$ cat src/rtl/vec_pkg.sv
// vec_pkg: shared defaults, FSM state type and lane-slice helper for the vector memory sequencer
package vec_pkg;
  localparam int VEC_LANES  = 4;
  localparam int VEC_DATA_W = 32;
  localparam int VEC_ADDR_W = 32;
  localparam int VEC_STRIDE = 4;
  typedef enum logic [1:0] {S_IDLE, S_BUSY, S_DRAIN, S_DONE} vms_state_e;
  function automatic logic [VEC_DATA_W-1:0] lane(input logic [VEC_LANES*VEC_DATA_W-1:0] v, input int unsigned i);
    return v[i*VEC_DATA_W +: VEC_DATA_W];
  endfunction
endpackage

$ cat src/rtl/lane_capture.sv
// lane_capture: writes read data into the granted lane one cycle after the grant
module lane_capture
  import vec_pkg::*;
#(
  parameter int VLANES = VEC_LANES,
  parameter int DATA_W = VEC_DATA_W,
  parameter int IW     = $clog2(VLANES)
) (
  input  logic                     clk,
  input  logic                     rst,
  input  logic                     cap_i,
  input  logic [IW-1:0]            idx_i,
  input  logic [DATA_W-1:0]        rdata_i,
  output logic [VLANES*DATA_W-1:0] data_o
);
  logic                     pend_q;
  logic [IW-1:0]            idx_q;
  logic [VLANES*DATA_W-1:0] data_q;
  always_ff @(posedge clk) begin
    if (rst) begin
      pend_q <= 1'b0;
      idx_q  <= '0;
      data_q <= '0;
    end else begin
      pend_q <= cap_i;
      idx_q  <= idx_i;
      for (int i = 0; i < VLANES; i++)
        if (pend_q && idx_q == IW'(i)) data_q[i*DATA_W +: DATA_W] <= rdata_i;
    end
  end
  assign data_o = data_q;
endmodule

$ cat src/rtl/vector_mem_sequencer.sv
// vector_mem_sequencer: splits one vector load/store into per-lane scalar memory beats and stalls until done
module vector_mem_sequencer
  import vec_pkg::*;
#(
  parameter int VLANES = VEC_LANES,
  parameter int DATA_W = VEC_DATA_W,
  parameter int ADDR_W = VEC_ADDR_W,
  parameter int STRIDE = VEC_STRIDE
) (
  input  logic                     clk,
  input  logic                     rst,
  input  logic                     start,
  input  logic                     isStore,
  input  logic [ADDR_W-1:0]        baseAddr,
  input  logic [VLANES*DATA_W-1:0] storeData,
  output logic                     memReq,
  output logic                     memWe,
  output logic [ADDR_W-1:0]        memAddr,
  output logic [DATA_W-1:0]        memWdata,
  input  logic                     memGnt,
  input  logic [DATA_W-1:0]        memRdata,
  output logic [VLANES*DATA_W-1:0] loadData,
  output logic                     regWriteV,
  output logic                     done,
  output logic                     stall
);
  localparam int BW = $clog2(VLANES);
  vms_state_e               state_q;
  logic [BW-1:0]            beat_q;
  logic                     st_q, req_q, we_q, done_q, rwv_q, last;
  logic [ADDR_W-1:0]        addr_q;
  logic [VLANES*DATA_W-1:0] wbuf_q;
  assign last = beat_q == BW'(VLANES-1);
  // Store data shifts down one lane per grant so lane 0 is always the current beat
  always_ff @(posedge clk) begin
    if (rst) begin
      state_q <= S_IDLE;
      beat_q  <= '0;
      st_q    <= 1'b0;
      req_q   <= 1'b0;
      we_q    <= 1'b0;
      addr_q  <= '0;
      wbuf_q  <= '0;
      done_q  <= 1'b0;
      rwv_q   <= 1'b0;
    end else begin
      done_q <= 1'b0;
      rwv_q  <= 1'b0;
      case (state_q)
        S_IDLE: if (start) begin
          state_q <= S_BUSY;
          st_q    <= isStore;
          beat_q  <= '0;
          req_q   <= 1'b1;
          we_q    <= isStore;
          addr_q  <= baseAddr;
          wbuf_q  <= storeData;
        end
        S_BUSY: if (memGnt) begin
          beat_q <= beat_q + 1'b1;
          addr_q <= addr_q + ADDR_W'(STRIDE);
          wbuf_q <= wbuf_q >> DATA_W;
          if (last) begin
            req_q   <= 1'b0;
            we_q    <= 1'b0;
            state_q <= st_q ? S_DONE : S_DRAIN;
            done_q  <= st_q;
          end
        end
        S_DRAIN: begin
          state_q <= S_DONE;
          done_q  <= 1'b1;
          rwv_q   <= 1'b1;
        end
        default: state_q <= S_IDLE;
      endcase
    end
  end
  assign memReq    = req_q;
  assign memWe     = we_q;
  assign memAddr   = addr_q;
  assign memWdata  = wbuf_q[DATA_W-1:0];
  assign done      = done_q;
  assign regWriteV = rwv_q;
  assign stall     = state_q == S_IDLE ? start : state_q != S_DONE;
  lane_capture #(.VLANES(VLANES), .DATA_W(DATA_W), .IW(BW)) u_cap (
    .clk(clk),
    .rst(rst),
    .cap_i(state_q == S_BUSY && memGnt && !st_q),
    .idx_i(beat_q),
    .rdata_i(memRdata),
    .data_o(loadData)
  );
endmodule
$ cat config.mk
export PLATFORM = asap7
export DESIGN_NAME = vector_mem_sequencer
export DESIGN_NICKNAME = d
export VERILOG_FILES = /design/src/rtl/vec_pkg.sv /design/src/rtl/lane_capture.sv /design/src/rtl/vector_mem_sequencer.sv
export SDC_FILE = /design/constraint.sdc
export NUM_CORES = 1
export LEC_CHECK = 0
export ABC_CLOCK_PERIOD_IN_PS = 200
export BUFFER_PORTS_ARGS = -buffer_cell BUFx2_ASAP7_75t_R
export CAP_MARGIN = 0
export CELL_PAD_IN_SITES_DETAIL_PLACEMENT = 2
export CELL_PAD_IN_SITES_GLOBAL_PLACEMENT = 2
export CORE_ASPECT_RATIO = 0.75
export CORE_MARGIN = 1.2
export CORE_UTILIZATION = 31
export CORNER = BC
export CTS_BUF_LIST = BUFx8_ASAP7_75t_R
export CTS_CLUSTER_SIZE = 16
export DETAILED_ROUTE_END_ITERATION = 8
export PLACE_DENSITY_LB_ADDON = 0.1
export SYNTH_ARGS = -nofsm -noshare
export SYNTH_HDL_FRONTEND = slang
export SYNTH_SLANG_ARGS = --single-unit
$ cat constraint.sdc
# times in ps, capacitances in fF
create_clock -name clk -period 200 [get_ports clk]
set_input_delay 30 -clock clk [delete_from_list [all_inputs] [get_ports clk]]
set_output_delay 30 -clock clk [all_outputs]
set_load 1 [all_outputs]
# Word level (Yosys, flattened, before mapping)
# Index checks and enable logic that the tools add are counted.
# Widths: inputs -> output; s select.
dict set report word_totals {
  in_bits 197
  register_bits 300
  output_inout_bits 197
  wordCells 66
}
dict set report op_classes {
  reduce_logical 14
  add_sub_neg 2
  eq_ne 10
  n_mux 25
}
# cell count
set op_table {}
lappend op_table {{$mux 128} 2}
lappend op_table {{$pmux 128 s2} 1}
lappend op_table {{$mux 32} 2}
lappend op_table {{$pmux 32 s2} 1}
lappend op_table {{$add 32x3->32 const B} 1}
lappend op_table {{$mux 2} 5}
lappend op_table {{$mux 1} 9}
lappend op_table {{$eq 2x2->1 const B} 4}
lappend op_table {{$ne 2x2->1 const B} 4}
lappend op_table {{$logic_and 1x1->1} 6}
lappend op_table {{$pmux 1 s2} 3}
lappend op_table {{$pmux 2 s3} 1}
lappend op_table {{$reduce_and 3->1} 2}
lappend op_table {{$eq 2x1->1 const B} 2}
lappend op_table {{$logic_not 2->1} 2}
lappend op_table {{$pmux 2 s2} 1}
lappend op_table {{$reduce_and 4->1} 1}
lappend op_table {{$add 2x1->2 const B} 1}
lappend op_table {{$reduce_and 2->1} 1}
lappend op_table {{$reduce_bool 2->1} 1}
lappend op_table {{$logic_not 1->1} 1}

# Logic depth before layout (Yosys ltp)
# Gate-level depths: netlist of run 1.
dict set report depth {
  depth_word 4
  depth_mapped 9
  ltp_nobuf 5
}

# By module
# A second synthesis of run 1 with hierarchy kept.
dict set report hier_totals {
  hier_cells 1593
  hier_area_um2 209.136
}
# module area_each_um2 cells_each n_inst seq_area_each_um2
set modules_own_cells {}
lappend modules_own_cells {vector_mem_sequencer 129.252 971 1 49.280}
lappend modules_own_cells {lane_capture 79.884 622 1 38.200}

# Worst setup path after synthesis of run 1
# No wires, ideal clock.
dict set report synth_path {
  kind {flip-flop to flip-flop}
  from {register addr_q[2] (netlist: memAddr[2])}
  to {register addr_q[18] (netlist: memAddr[18])}
  path_buffers 2
  period_less_slack_ps 220.1
  arrival_time_ps 205.0
  stages_incl_launch_ff 8
  path_slack_ps -20.1
  setup_ps 15.1
  required_time_ps 184.9
  cell_sequence {DFFHQNx1 OR5x1 BUFx6f OR3x2 BUFx6f OR5x1 AOI21x1 OA21x2}
}
dict set report synth_via {
  elab_chain_len 3
}
# item line
set synth_lines {}
lappend synth_lines {{start, declared} vector_mem_sequencer.sv:31} ;# logic [ADDR_W-1:0] addr_q;
lappend synth_lines {{start signal, assigned} vector_mem_sequencer.sv:56} ;# addr_q <= baseAddr;
lappend synth_lines {{start signal, assigned} vector_mem_sequencer.sv:61} ;# addr_q <= addr_q + ADDR_W'(STRIDE);
lappend synth_lines {{$add 32x3->32} vector_mem_sequencer.sv:61}
lappend synth_lines {{$mux 32} vector_mem_sequencer.sv:59} ;# S_BUSY: if (memGnt) begin
lappend synth_lines {{$pmux 32 s2} vector_mem_sequencer.sv:49} ;# case (state_q)
# Every way passes these cells. The select of a mux whose other input is x is not followed.
# A chain may end at the register's enable or synchronous reset.

# Worst setup path after layout of run 1
dict set report layout_path {
  from {register state_q[1]}
  to {register wbuf_q[1]}
}
dict set report layout_via {
  elab_chain_len 3
  word_cells_on_any_way 7
  classes_between {3 x eq/ne; 1 x mux; 3 x reduce/logical}
}
# item line
set layout_lines {}
lappend layout_lines {{start, declared} vector_mem_sequencer.sv:28} ;# vms_state_e state_q;
lappend layout_lines {{start signal, assigned} vector_mem_sequencer.sv:66} ;# state_q <= st_q ? S_DONE : S_DRAIN;
lappend layout_lines {{$eq 2x1->1 or $logic_not 2->1 (tied branches)} vector_mem_sequencer.sv:49}
lappend layout_lines {{$ne 2x2->1 (no source line) or $reduce_bool 2->1 (tied branches)} -}
lappend layout_lines {{$reduce_and 3->1 (no source line)} -}
lappend layout_lines {{end signal, assigned} vector_mem_sequencer.sv:57} ;# wbuf_q <= storeData;
lappend layout_lines {{end signal, assigned} vector_mem_sequencer.sv:62} ;# wbuf_q <= wbuf_q >> DATA_W;
lappend layout_lines {{end, declared} vector_mem_sequencer.sv:32} ;# logic [VLANES*DATA_W-1:0] wbuf_q;
# Several ways; a longest one is shown, not always the timed one.

==> flow_metrics.tcl, run 1 <==
set metrics [dict create \
    synth_area_leader_cell "DFFHQNx1" \
    grt_setup_unrepaired "true" \
    status "finished, violations left" \
    grt_start_max_net_pins 57 \
    clk_pin_slew_ps 12 \
    cts_made_buffers 38 \
    clkLatencyLatePin_ps 63 \
    drt_iter0_drc 273 \
    grt_overflow 0 \
    rows 81 \
    gp_congestion 0.548 \
    arrival_ps 266 \
    first_global_vias 16605 \
    cp_cell_sequence "BUFx3 > BUFx6f > BUFx6f > NAND2x2 > BUFx6f > BUFx12f > NAND2x1 > OA211x2 > AOI211x1" \
    via_per_inst 6.89 \
    p_switching_uw 1480 \
    pre_cts_slack_ps -17.3 \
    antenna_cells 0 \
    synth_ff_type "DFFHQNx1" \
    cp_num_buf_inv 5 \
    cpMostUsedCell "BUFx6f" \
    syn_inst 1541 \
    hold_ws_ps 5.25 \
    cts_tree "built" \
    drcViolationCount 0 \
    grt_usage_pct 9.77 \
    h-tree-depth 2 \
    min_period_ps 218 \
    core_area_um2 646 \
    num_io_pins 394 \
    layout-drive-gt1-share_pct 55.2 \
    yosysWarnings 1 \
    finalWirelength_um 6800 \
    clock_power_share_pct 34.2 \
    area_delta_synth_final_pct 38.3 \
    post-synth-top-count-cell "DFFHQNx1" \
    criticalPathCategory "flop to flop" \
    slew_headroom_pct 66.7 \
    power_switching_share_pct 26.3 \
    skew_ps 3.28 \
    die_h_um 24.6 \
    cp-start-kind "flop" \
    violations "setup timing" \
    end_kind "flop" \
    num-nets-final 2437 \
    synth.top_cell.area_share_pct 42.9 \
    synth-seq-area-share_pct 42.9 \
    synth_cell_types 32 \
    cts-root-buf "BUFx8" \
    synth_fp_nets 1738 \
    portBuffers 393 \
    slowest_delay_ps 44 \
    vias 16989 \
    tightestPinTransition_ps 107 \
    wire_per_inst_um 2.76 \
    setup_viol 121 \
    power_uw 5610 \
    syn_area_um2 204 \
    ys_top_cells_by_area "DFFHQNx1, OA211x2, NAND2x1" \
    cp_slowest_cell "DFFHQNx2" \
    fmax_ghz 4.58 \
    async_reset_ff_share_pct 0 \
    synth-seq-cells 300 \
    cts.sinks 300 \
    cp_max_fo 8 \
    synth_commonest_cells "DFFHQNx1, NAND2x1, INVx1" \
    dp.final_hpwl_um 4690 \
    final-max-slew-violation-count 0 \
    fin_crit_sh_pct 109 \
    start_util_pct 31.6 \
    die_x_um 32.0 \
    leakage_uw 0.179 \
    vdd_drop_max_mv 5.78 \
    grt_first_pass_wirelength_um 9780 \
    p_comb_share_pct 20.8 \
    hold_viol 0 \
    dieArea_um2 788 \
    p_int_uw 4130 \
    power_density_mw_per_mm2 19900 \
    firstDrtPassIters 4 \
    final_antenna_net_count 0 \
    pwr-share-seq_pct 45.0 \
    clk_path_buf_depth 3 \
    critPathRequiredTime_ps 248 \
    timing.final.ws_setup_ps -18.2 \
    max-cap-violations 0 \
    crit_family "buffers and inverters" \
    hold_path.class "input port to flop" \
    syn_area_per_cell_um2 0.132 \
]
## tightest hold or removal path: cells and delay by family
family                 cells  cell delay [ps]
buffers and inverters      2               23
AO/OA/AOI/OAI              1               14
AND/OR/NAND/NOR            1               13
## state kept, by name, indices dropped and copies added (netlist names)
register,flops
u_cap.data_o,128
wbuf_q,128
memAddr,32
beat_q,2
state_q,2
u_cap.idx_q,2
done,1
memReq,1
memWe,1
regWriteV,1
st_q,1
u_cap.pend_q,1
## path summary, 6_finish.rpt
path / slack [ps] / depth (start not counted) / to / startpoint
setup / recovery: -18 / 9 / wbuf_q[1] / state_q[1]
hold / removal: 5 / 4 / wbuf_q[122] / storeData[122]
setup reg to reg: -18 / 9 / wbuf_q[1] / state_q[1]
hold reg to reg: 40 / 1 / wbuf_q[60] / wbuf_q[60]
## layout by cell type (no fill, tap or decap), drive strengths merged, types with 6 or more instances in the layout
cell    Yosys  final
OAI21      12     12
DFFHQN    300    300
OA21       30     30
OR5         6      6
NOR2       10     10
AND3        9      9
AO21       35     35
AOI211     96     96
INV       238    254
AO22       33     33
AND2       35     35
AOI21      17     17
NAND2     251    251
OR3        29     30
BUF       163    867
OA211     234    234
OR4        15     15
OR2         7      7
## cell type report
| cell class | count | area [µm²] |
|---|---|---|
| clock buffers | 46 | 8.05 |
| clock inverters | 17 | 1.06 |
| fillers | 4127 | 364 |
| inverters | 238 | 10.5 |
| multi-input cells | 841 | 97.2 |
| flip-flops and latches | 300 | 87.5 |
| well taps | 203 | 5.92 |
| repair buffers | 821 | 71.9 |
## per-stage QoR
step | cells | area (µm²) | util [%] | TNS [ps]
detailed placement | 2094 | 240 | 37.1 | -133
CTS | 2427 | 272 | 42.0 | -603
global placement | 2094 | 240 | 37.1 | -99.9
floorplan | 1541 | 204 | - | -96.8
finish | 2466 | 282 | 43.7 | -1096
global route | 2466 | 282 | 43.7 | -1803
## logic make-up (layout without fill, tap and decap cells)
| family | Yosys count | count (layout) | synth area share (%) |
|---|---|---|---|
| DFF | 300 | 300 | 42.9 |
| and+or+nand+nor | 365 | 366 | 16.0 |
| buffers and inverters | 401 | 1122 | 11.1 |
| AOI/OAI and AO/OA | 475 | 475 | 30.0 |
## repair_timing
action | in CTS | in global routing
hold buffers | 236 | 1
pin swaps | 25 | 90
hold endpoints to repair | 290 | 1
setup buffers | 22 | 25
gates resized for setup | 54 | 145
cloned | 12 | 17
endpoints found under the setup margin | 71 | 122
## routing by layer
layer	global-route usage, %	wire [µm]
M7	0	0
M6	0	0
M5	3.54	392
M4	2.92	429
M3	18.7	3080
M2	22.7	2900
## power by group through the flow
stage / sequential [µW] / clock (µW) / combinational [µW]
after floorplan: 2580 / 0 / 589
after global placement: 2590 / 0 / 877
after detailed placement: 2590 / 0 / 883
after CTS: 2530 / 1950 / 1050
after global routing: 2530 / 2030 / 1220
final: 2530 / 1920 / 1170
(Power assumes the default switching activity.)
==> inputs of run 2 (changes only) <==
--- a/config.mk
+++ b/config.mk
@@ -8,13 +8,12 @@
 export ABC_CLOCK_PERIOD_IN_PS = 200
 export BUFFER_PORTS_ARGS = -buffer_cell BUFx2_ASAP7_75t_R
 export CAP_MARGIN = 0
-export CELL_PAD_IN_SITES_DETAIL_PLACEMENT = 2
-export CELL_PAD_IN_SITES_GLOBAL_PLACEMENT = 2
-export CORE_ASPECT_RATIO = 0.75
+export CELL_PAD_IN_SITES_DETAIL_PLACEMENT = 1
+export CELL_PAD_IN_SITES_GLOBAL_PLACEMENT = 1
+export CORE_ASPECT_RATIO = 0.6
 export CORE_MARGIN = 1.2
 export CORE_UTILIZATION = 31
 export CORNER = BC
-export CTS_BUF_LIST = BUFx8_ASAP7_75t_R
 export CTS_CLUSTER_SIZE = 16
 export DETAILED_ROUTE_END_ITERATION = 8
 export PLACE_DENSITY_LB_ADDON = 0.1
==> run 2 against run 1 <==
  * The flow still finishes with violations (setup timing)
  * Non-clock buffer count increased by 60
  * First-iteration DRC count grew 18%
  * Global-route usage is 0.62 points lower
  * Sequential power barely moved
  * Sequential share of layout area grew 0.61 points
  * Largest power group unchanged
==> flow_metrics.tcl, run 2 (synthesis gave the netlist of run 1 again) <==
set metrics [dict create \
    vias 17123 \
    start_util_pct 31.3 \
    h-tree-depth 1 \
    worstSetupStartpoint "state_q[1]" \
    grt_overflow 0 \
    grt_first_pass_wirelength_um 9340 \
    place_area_um2 239 \
    setup_tns_ps -1510 \
    final_cells 2467 \
    final_common_cell "BUFx2" \
    wire_per_inst_um 2.51 \
    end_kind "flop" \
    dieArea_um2 791 \
    tightestPinTransition_ps 150 \
    leakage_uw 0.171 \
    crit-reg2reg-launch "state_q[1]" \
    first_global_vias 16794 \
    critPathRequiredTime_ps 257 \
    wl_m4_um 371 \
    hold_depth 5 \
    portBuffers 393 \
    drcViolationCount 0 \
    layout-drive-gt1-share_pct 54.2 \
    design_area_um2 277 \
    cp-start-kind "flop" \
    final_antenna_net_count 0 \
    slew_headroom_pct 53.2 \
    hold_viol 0 \
    skew_ps 8.08 \
    area_delta_synth_final_pct 35.5 \
    firstDrtPassIters 4 \
    rows 73 \
    grt_setup_unrepaired "true" \
    arrival_ps 281 \
    most-common-layout-cells "BUFx2, DFFHQNx1, NAND2x1" \
    cp_max_fo 14 \
    violations "setup timing" \
    status "finished, violations left" \
    max-cap-violations 0 \
    cts_tree "built" \
    wl_m2_um 2630 \
    cts.sinks 300 \
    fin_crit_sh_pct 112 \
    drt_iter0_drc 321 \
    wl_m3_um 2860 \
    clkLatencyLatePin_ps 72 \
    place_inst 2072 \
    via_per_inst 6.94 \
    vdd_drop_max_mv 7.03 \
    min_period_ps 225 \
    power_uw 5440 \
    criticalPathCategory "flop to flop" \
    hold_ws_ps 3.15 \
    grt_start_max_net_pins 56 \
    gp_congestion 0.556 \
    timing.final.ws_setup_ps -24.8 \
    die_x_um 35.5 \
    fmax_ghz 4.45 \
    grt_usage_pct 9.15 \
    dp.final_hpwl_um 4380 \
    die_h_um 22.3 \
    clk_path_buf_depth 3 \
    num_io_pins 394 \
    antenna_cells 0 \
    core_area_um2 651 \
    num-nets-final 2480 \
    final-max-slew-violation-count 0 \
    power_density_mw_per_mm2 19700 \
    hp-start "storeData[30]" \
    finalWirelength_um 6190 \
    setup_viol 142 \
    reg2regPathDepth 9 \
    cts-root-buf "BUFx8" \
    hold_path.class "input port to flop" \
    cts_made_buffers 22 \
    clk_pin_slew_ps 12 \
]
run 2: routing by layer:
metal / track usage, % / up-vias / part of all wire [%]
M1: - / 6660 / -
M2: 21.5 / 9348 / 42
M3: 18.1 / 791 / 46
M4: 2.23 / 324 / 6.0
M5: 2.69 / 0 / 5.3
M6: 0 / 0 / 0
M7: 0 / - / 0
run 2: stage by stage:
stage	setup slack, ps	util, %
6_report	-24.8	42.5
5_1_grt	-32.0	42.5
4_1_cts	-27.6	42.0
3_5_place_dp	-8.75	36.7
3_3_place_gp	-8.18	36.7
2_1_floorplan	-18.3	-
run 2: final timing paths:
| kind | end | slack [ps] |
|---|---|---|
| max | wbuf_q[92] | -25 |
| min | wbuf_q[30] | 3 |
| max reg2reg | wbuf_q[92] | -25 |
| min reg2reg | wbuf_q[69] | 40 |
run 2: report_power, final:
group	internal (µW)	switching (µW)
clock	991	843
sequential	2440	83.8
combinational	595	487
run 2: critical path, stage by stage, from the launching register on:
cell      delay [ps]
DFFHQNx1          41
BUFx6f            17
BUFx3             19
NAND2x2           21
BUFx6f            17
BUFx12f           12
BUFx12f           21
NAND2x1            6
OA211x2           27
AOI211x1          11
run 2: timing repair:
item / CTS / global route
gates cloned: 4 / 3
pin swaps: 7 / 4
resized for setup: 35 / 28
endpoints found under the hold margin: 294 / 8
setup endpoints to repair: 44 / 163
setup buffers: 12 / 9
hold buffers: 338 / 5
run 2: layout make-up:
| type | instances | area [µm²] |
|---|---|---|
| clock buffer | 24 | 7.01 |
| clock inverter | 1 | 0.0729 |
| fill | 4211 | 375 |
| inverter | 238 | 10.6 |
| multi-input combinational | 840 | 94.3 |
| sequential | 300 | 87.5 |
| tap | 183 | 5.34 |
| timing repair buffer | 881 | 71.8 |
==> inputs of run 3 (changes only) <==
--- a/config.mk
+++ b/config.mk
@@ -5,6 +5,7 @@
 export SDC_FILE = /design/constraint.sdc
 export NUM_CORES = 1
 export LEC_CHECK = 0
+export ABC_AREA = 1
 export ABC_CLOCK_PERIOD_IN_PS = 200
 export BUFFER_PORTS_ARGS = -buffer_cell BUFx2_ASAP7_75t_R
 export CAP_MARGIN = 0
==> run 3 against run 2 <==
  * The run still ends with setup timing unresolved
  * Register-to-register slack better by 4 ps
  * Critical endpoint is now memAddr[5]
  * Global-route usage up 0.46 points
  * Flip-flop and latch count unchanged
  * Largest power group unchanged
  * Sequential power up 6%
==> flow_metrics.tcl, run 3 <==
set metrics [dict create \
    whs_endpoint "wbuf_q[57]" \
    start_util_pct 31.6 \
    tightestPinTransition_ps 192 \
    power_density_mw_per_mm2 22000 \
    crit-reg2reg-launch "state_q[0]" \
    cp_max_fo 40 \
    place_area_um2 239 \
    timing.final.ws_setup_ps -21.1 \
    wire_per_inst_um 2.66 \
    synth-seq-area-share_pct 42.1 \
    syn_inst 1659 \
    h-tree-depth 1 \
    setup_viol 145 \
    gp_congestion 0.563 \
    place_inst 2155 \
    async_reset_ff_share_pct 0 \
    grt_overflow 0 \
    synth_cell_types 28 \
    hold_viol 0 \
    hold_path.class "input port to flop" \
    design_area_um2 292 \
    dieArea_um2 804 \
    cts-root-buf "BUFx8" \
    cts.sinks 300 \
    slew_headroom_pct 40.0 \
    final_cells 2656 \
    critPathRequiredTime_ps 258 \
    layout-drive-gt1-share_pct 52.2 \
    syn_area_per_cell_um2 0.125 \
    first_global_vias 17145 \
    r2r_setup_slack_ps -21 \
    final_common_cell "BUFx2" \
    synth-seq-cells 300 \
    hold_depth 5 \
    skew_ps 7.64 \
    fin_crit_sh_pct 111 \
    power_uw 6440 \
    cp_cell_sequence "BUFx6f > BUFx6f > NOR2x2 > BUFx3 > BUFx12f > AO21x1 > AO21x1 > AND3x1" \
    violations "setup timing" \
    arrival_ps 279 \
    ys_top_cells_by_area "DFFHQNx1, NAND2x1, OA211x2" \
    end_kind "flop" \
    die_h_um 22.4 \
    vias 18315 \
    portBuffers 393 \
    cts_tree "built" \
    dp.final_hpwl_um 4760 \
    synth_area_leader_cell "DFFHQNx1" \
    area_delta_synth_final_pct 40.8 \
    synth.top_cell.area_share_pct 42.1 \
    num-fill-cells 4383 \
    core_area_um2 657 \
    cts_made_buffers 22 \
    max-cap-violations 0 \
    slowest_delay_ps 45 \
    reg2reg_to "memAddr[5]" \
    clkLatencyLatePin_ps 72 \
    finalWirelength_um 7060 \
    criticalPathCategory "flop to flop" \
    most-common-layout-cells "BUFx2, DFFHQNx1, INVx1" \
    firstDrtPassIters 4 \
    grt_setup_unrepaired "true" \
    clk_path_buf_depth 3 \
    yosysWarnings 1 \
    fmax_ghz 4.52 \
    syn_area_um2 208 \
    grt_first_pass_wirelength_um 9760 \
    grt_usage_pct 9.61 \
    via_per_inst 6.90 \
    die_x_um 35.8 \
    drt_iter0_drc 345 \
    final-max-slew-violation-count 0 \
    antenna_cells 0 \
    num-nets-final 2670 \
    hp-start "storeData[57]" \
    reg2regPathDepth 8 \
    num_io_pins 394 \
    synth_fp_nets 1856 \
    clk_pin_slew_ps 12 \
    drcViolationCount 0 \
    final_antenna_net_count 0 \
    cp_slowest_cell "DFFHQNx2" \
    rows 73 \
    cp-start-kind "flop" \
    status "finished, violations left" \
    synth_ff_type "DFFHQNx1" \
    synth_commonest_cells "DFFHQNx1, INVx1, NAND2x1" \
    post-synth-top-count-cell "DFFHQNx1" \
    leakage_uw 0.185 \
    min_period_ps 221 \
    grt_start_max_net_pins 65 \
    vdd_drop_max_mv 6.86 \
]
## run 3: timing repair
action	CTS	global route
gates resized for setup	8	190
hold endpoints to repair	292	4
gates cloned	1	42
setup buffers	4	52
endpoints found under the setup margin	3	148
hold buffers	374	4
pin swaps	3	68
## run 3: critical path: cells and delay by family (launching register included)
kind                   cells  cell delay, ps
AO/OA/AOI/OAI              2              40
buffers and inverters      4              59
flip-flops                 1              45
AND/OR/NAND/NOR            2              26
## run 3: worst max-delay path by stage
stage / from / to / depth (start not counted)
after floorplan: state_q[0] / memAddr[29] / 8
after global placement: state_q[0] / memAddr[10] / 7
after detailed placement: state_q[0] / memAddr[10] / 7
after CTS: state_q[1] / stall / 4
after global routing: state_q[1] / stall / 4
final: state_q[0] / memAddr[5] / 8
## run 3: cell families (layout without fill, tap and decap cells)
family          after synthesis  in the layout  share of synthesized area [%]
xor+xnor                      2              2                          0.155
buf+inv                     412           1225                           11.0
simple gates                408            409                           17.9
compound gates              537            537                           28.7
flops                       300            300                           42.1
## run 3: per-stage QoR
stage                     setup TNS (ps)  hold WS [ps]  setup WS, ps  util [%]
after floorplan                        0          33.9          3.79         -
after global placement             -2.09          43.0         -2.09      36.4
after detailed placement          -0.801          43.4        -0.801      36.4
after CTS                          -27.7         0.213         -25.5      41.7
after global routing               -2129         0.657         -27.0      44.5
final                              -1226          3.94         -21.1      44.5
## run 3: layout make-up
type                       count  area, µm²  area share [%]
timing repair buffer         945       82.4            28.2
sequential                   300       87.5            29.9
timing repair inverter         1     0.0729          0.0249
clock inverter                 1     0.0729          0.0249
clock buffer                  23       6.94            2.38
multi-input combinational    948       98.6            33.7
tap                          183       5.34            1.83
inverter                     255       11.4            3.89
## run 3: report_power, final
part | switching [µW] | internal [µW]
clock network | 848 | 985
logic | 867 | 1060
registers | 146 | 2540
total | 1860 | 4580
## run 3: layer usage
| layer | vias up | routed length [µm] | share of wire, % | global-route usage (%) |
|---|---|---|---|---|
| M7 | - | 0 | 0 | 0 |
| M6 | 2 | 3 | 0.042 | 0 |
| M5 | 5 | 357 | 5.1 | 2.95 |
| M4 | 332 | 421 | 6.0 | 2.28 |
| M3 | 887 | 3060 | 43 | 17.7 |
| M2 | 10014 | 3220 | 46 | 24.1 |
| M1 | 7075 | - | - | - |
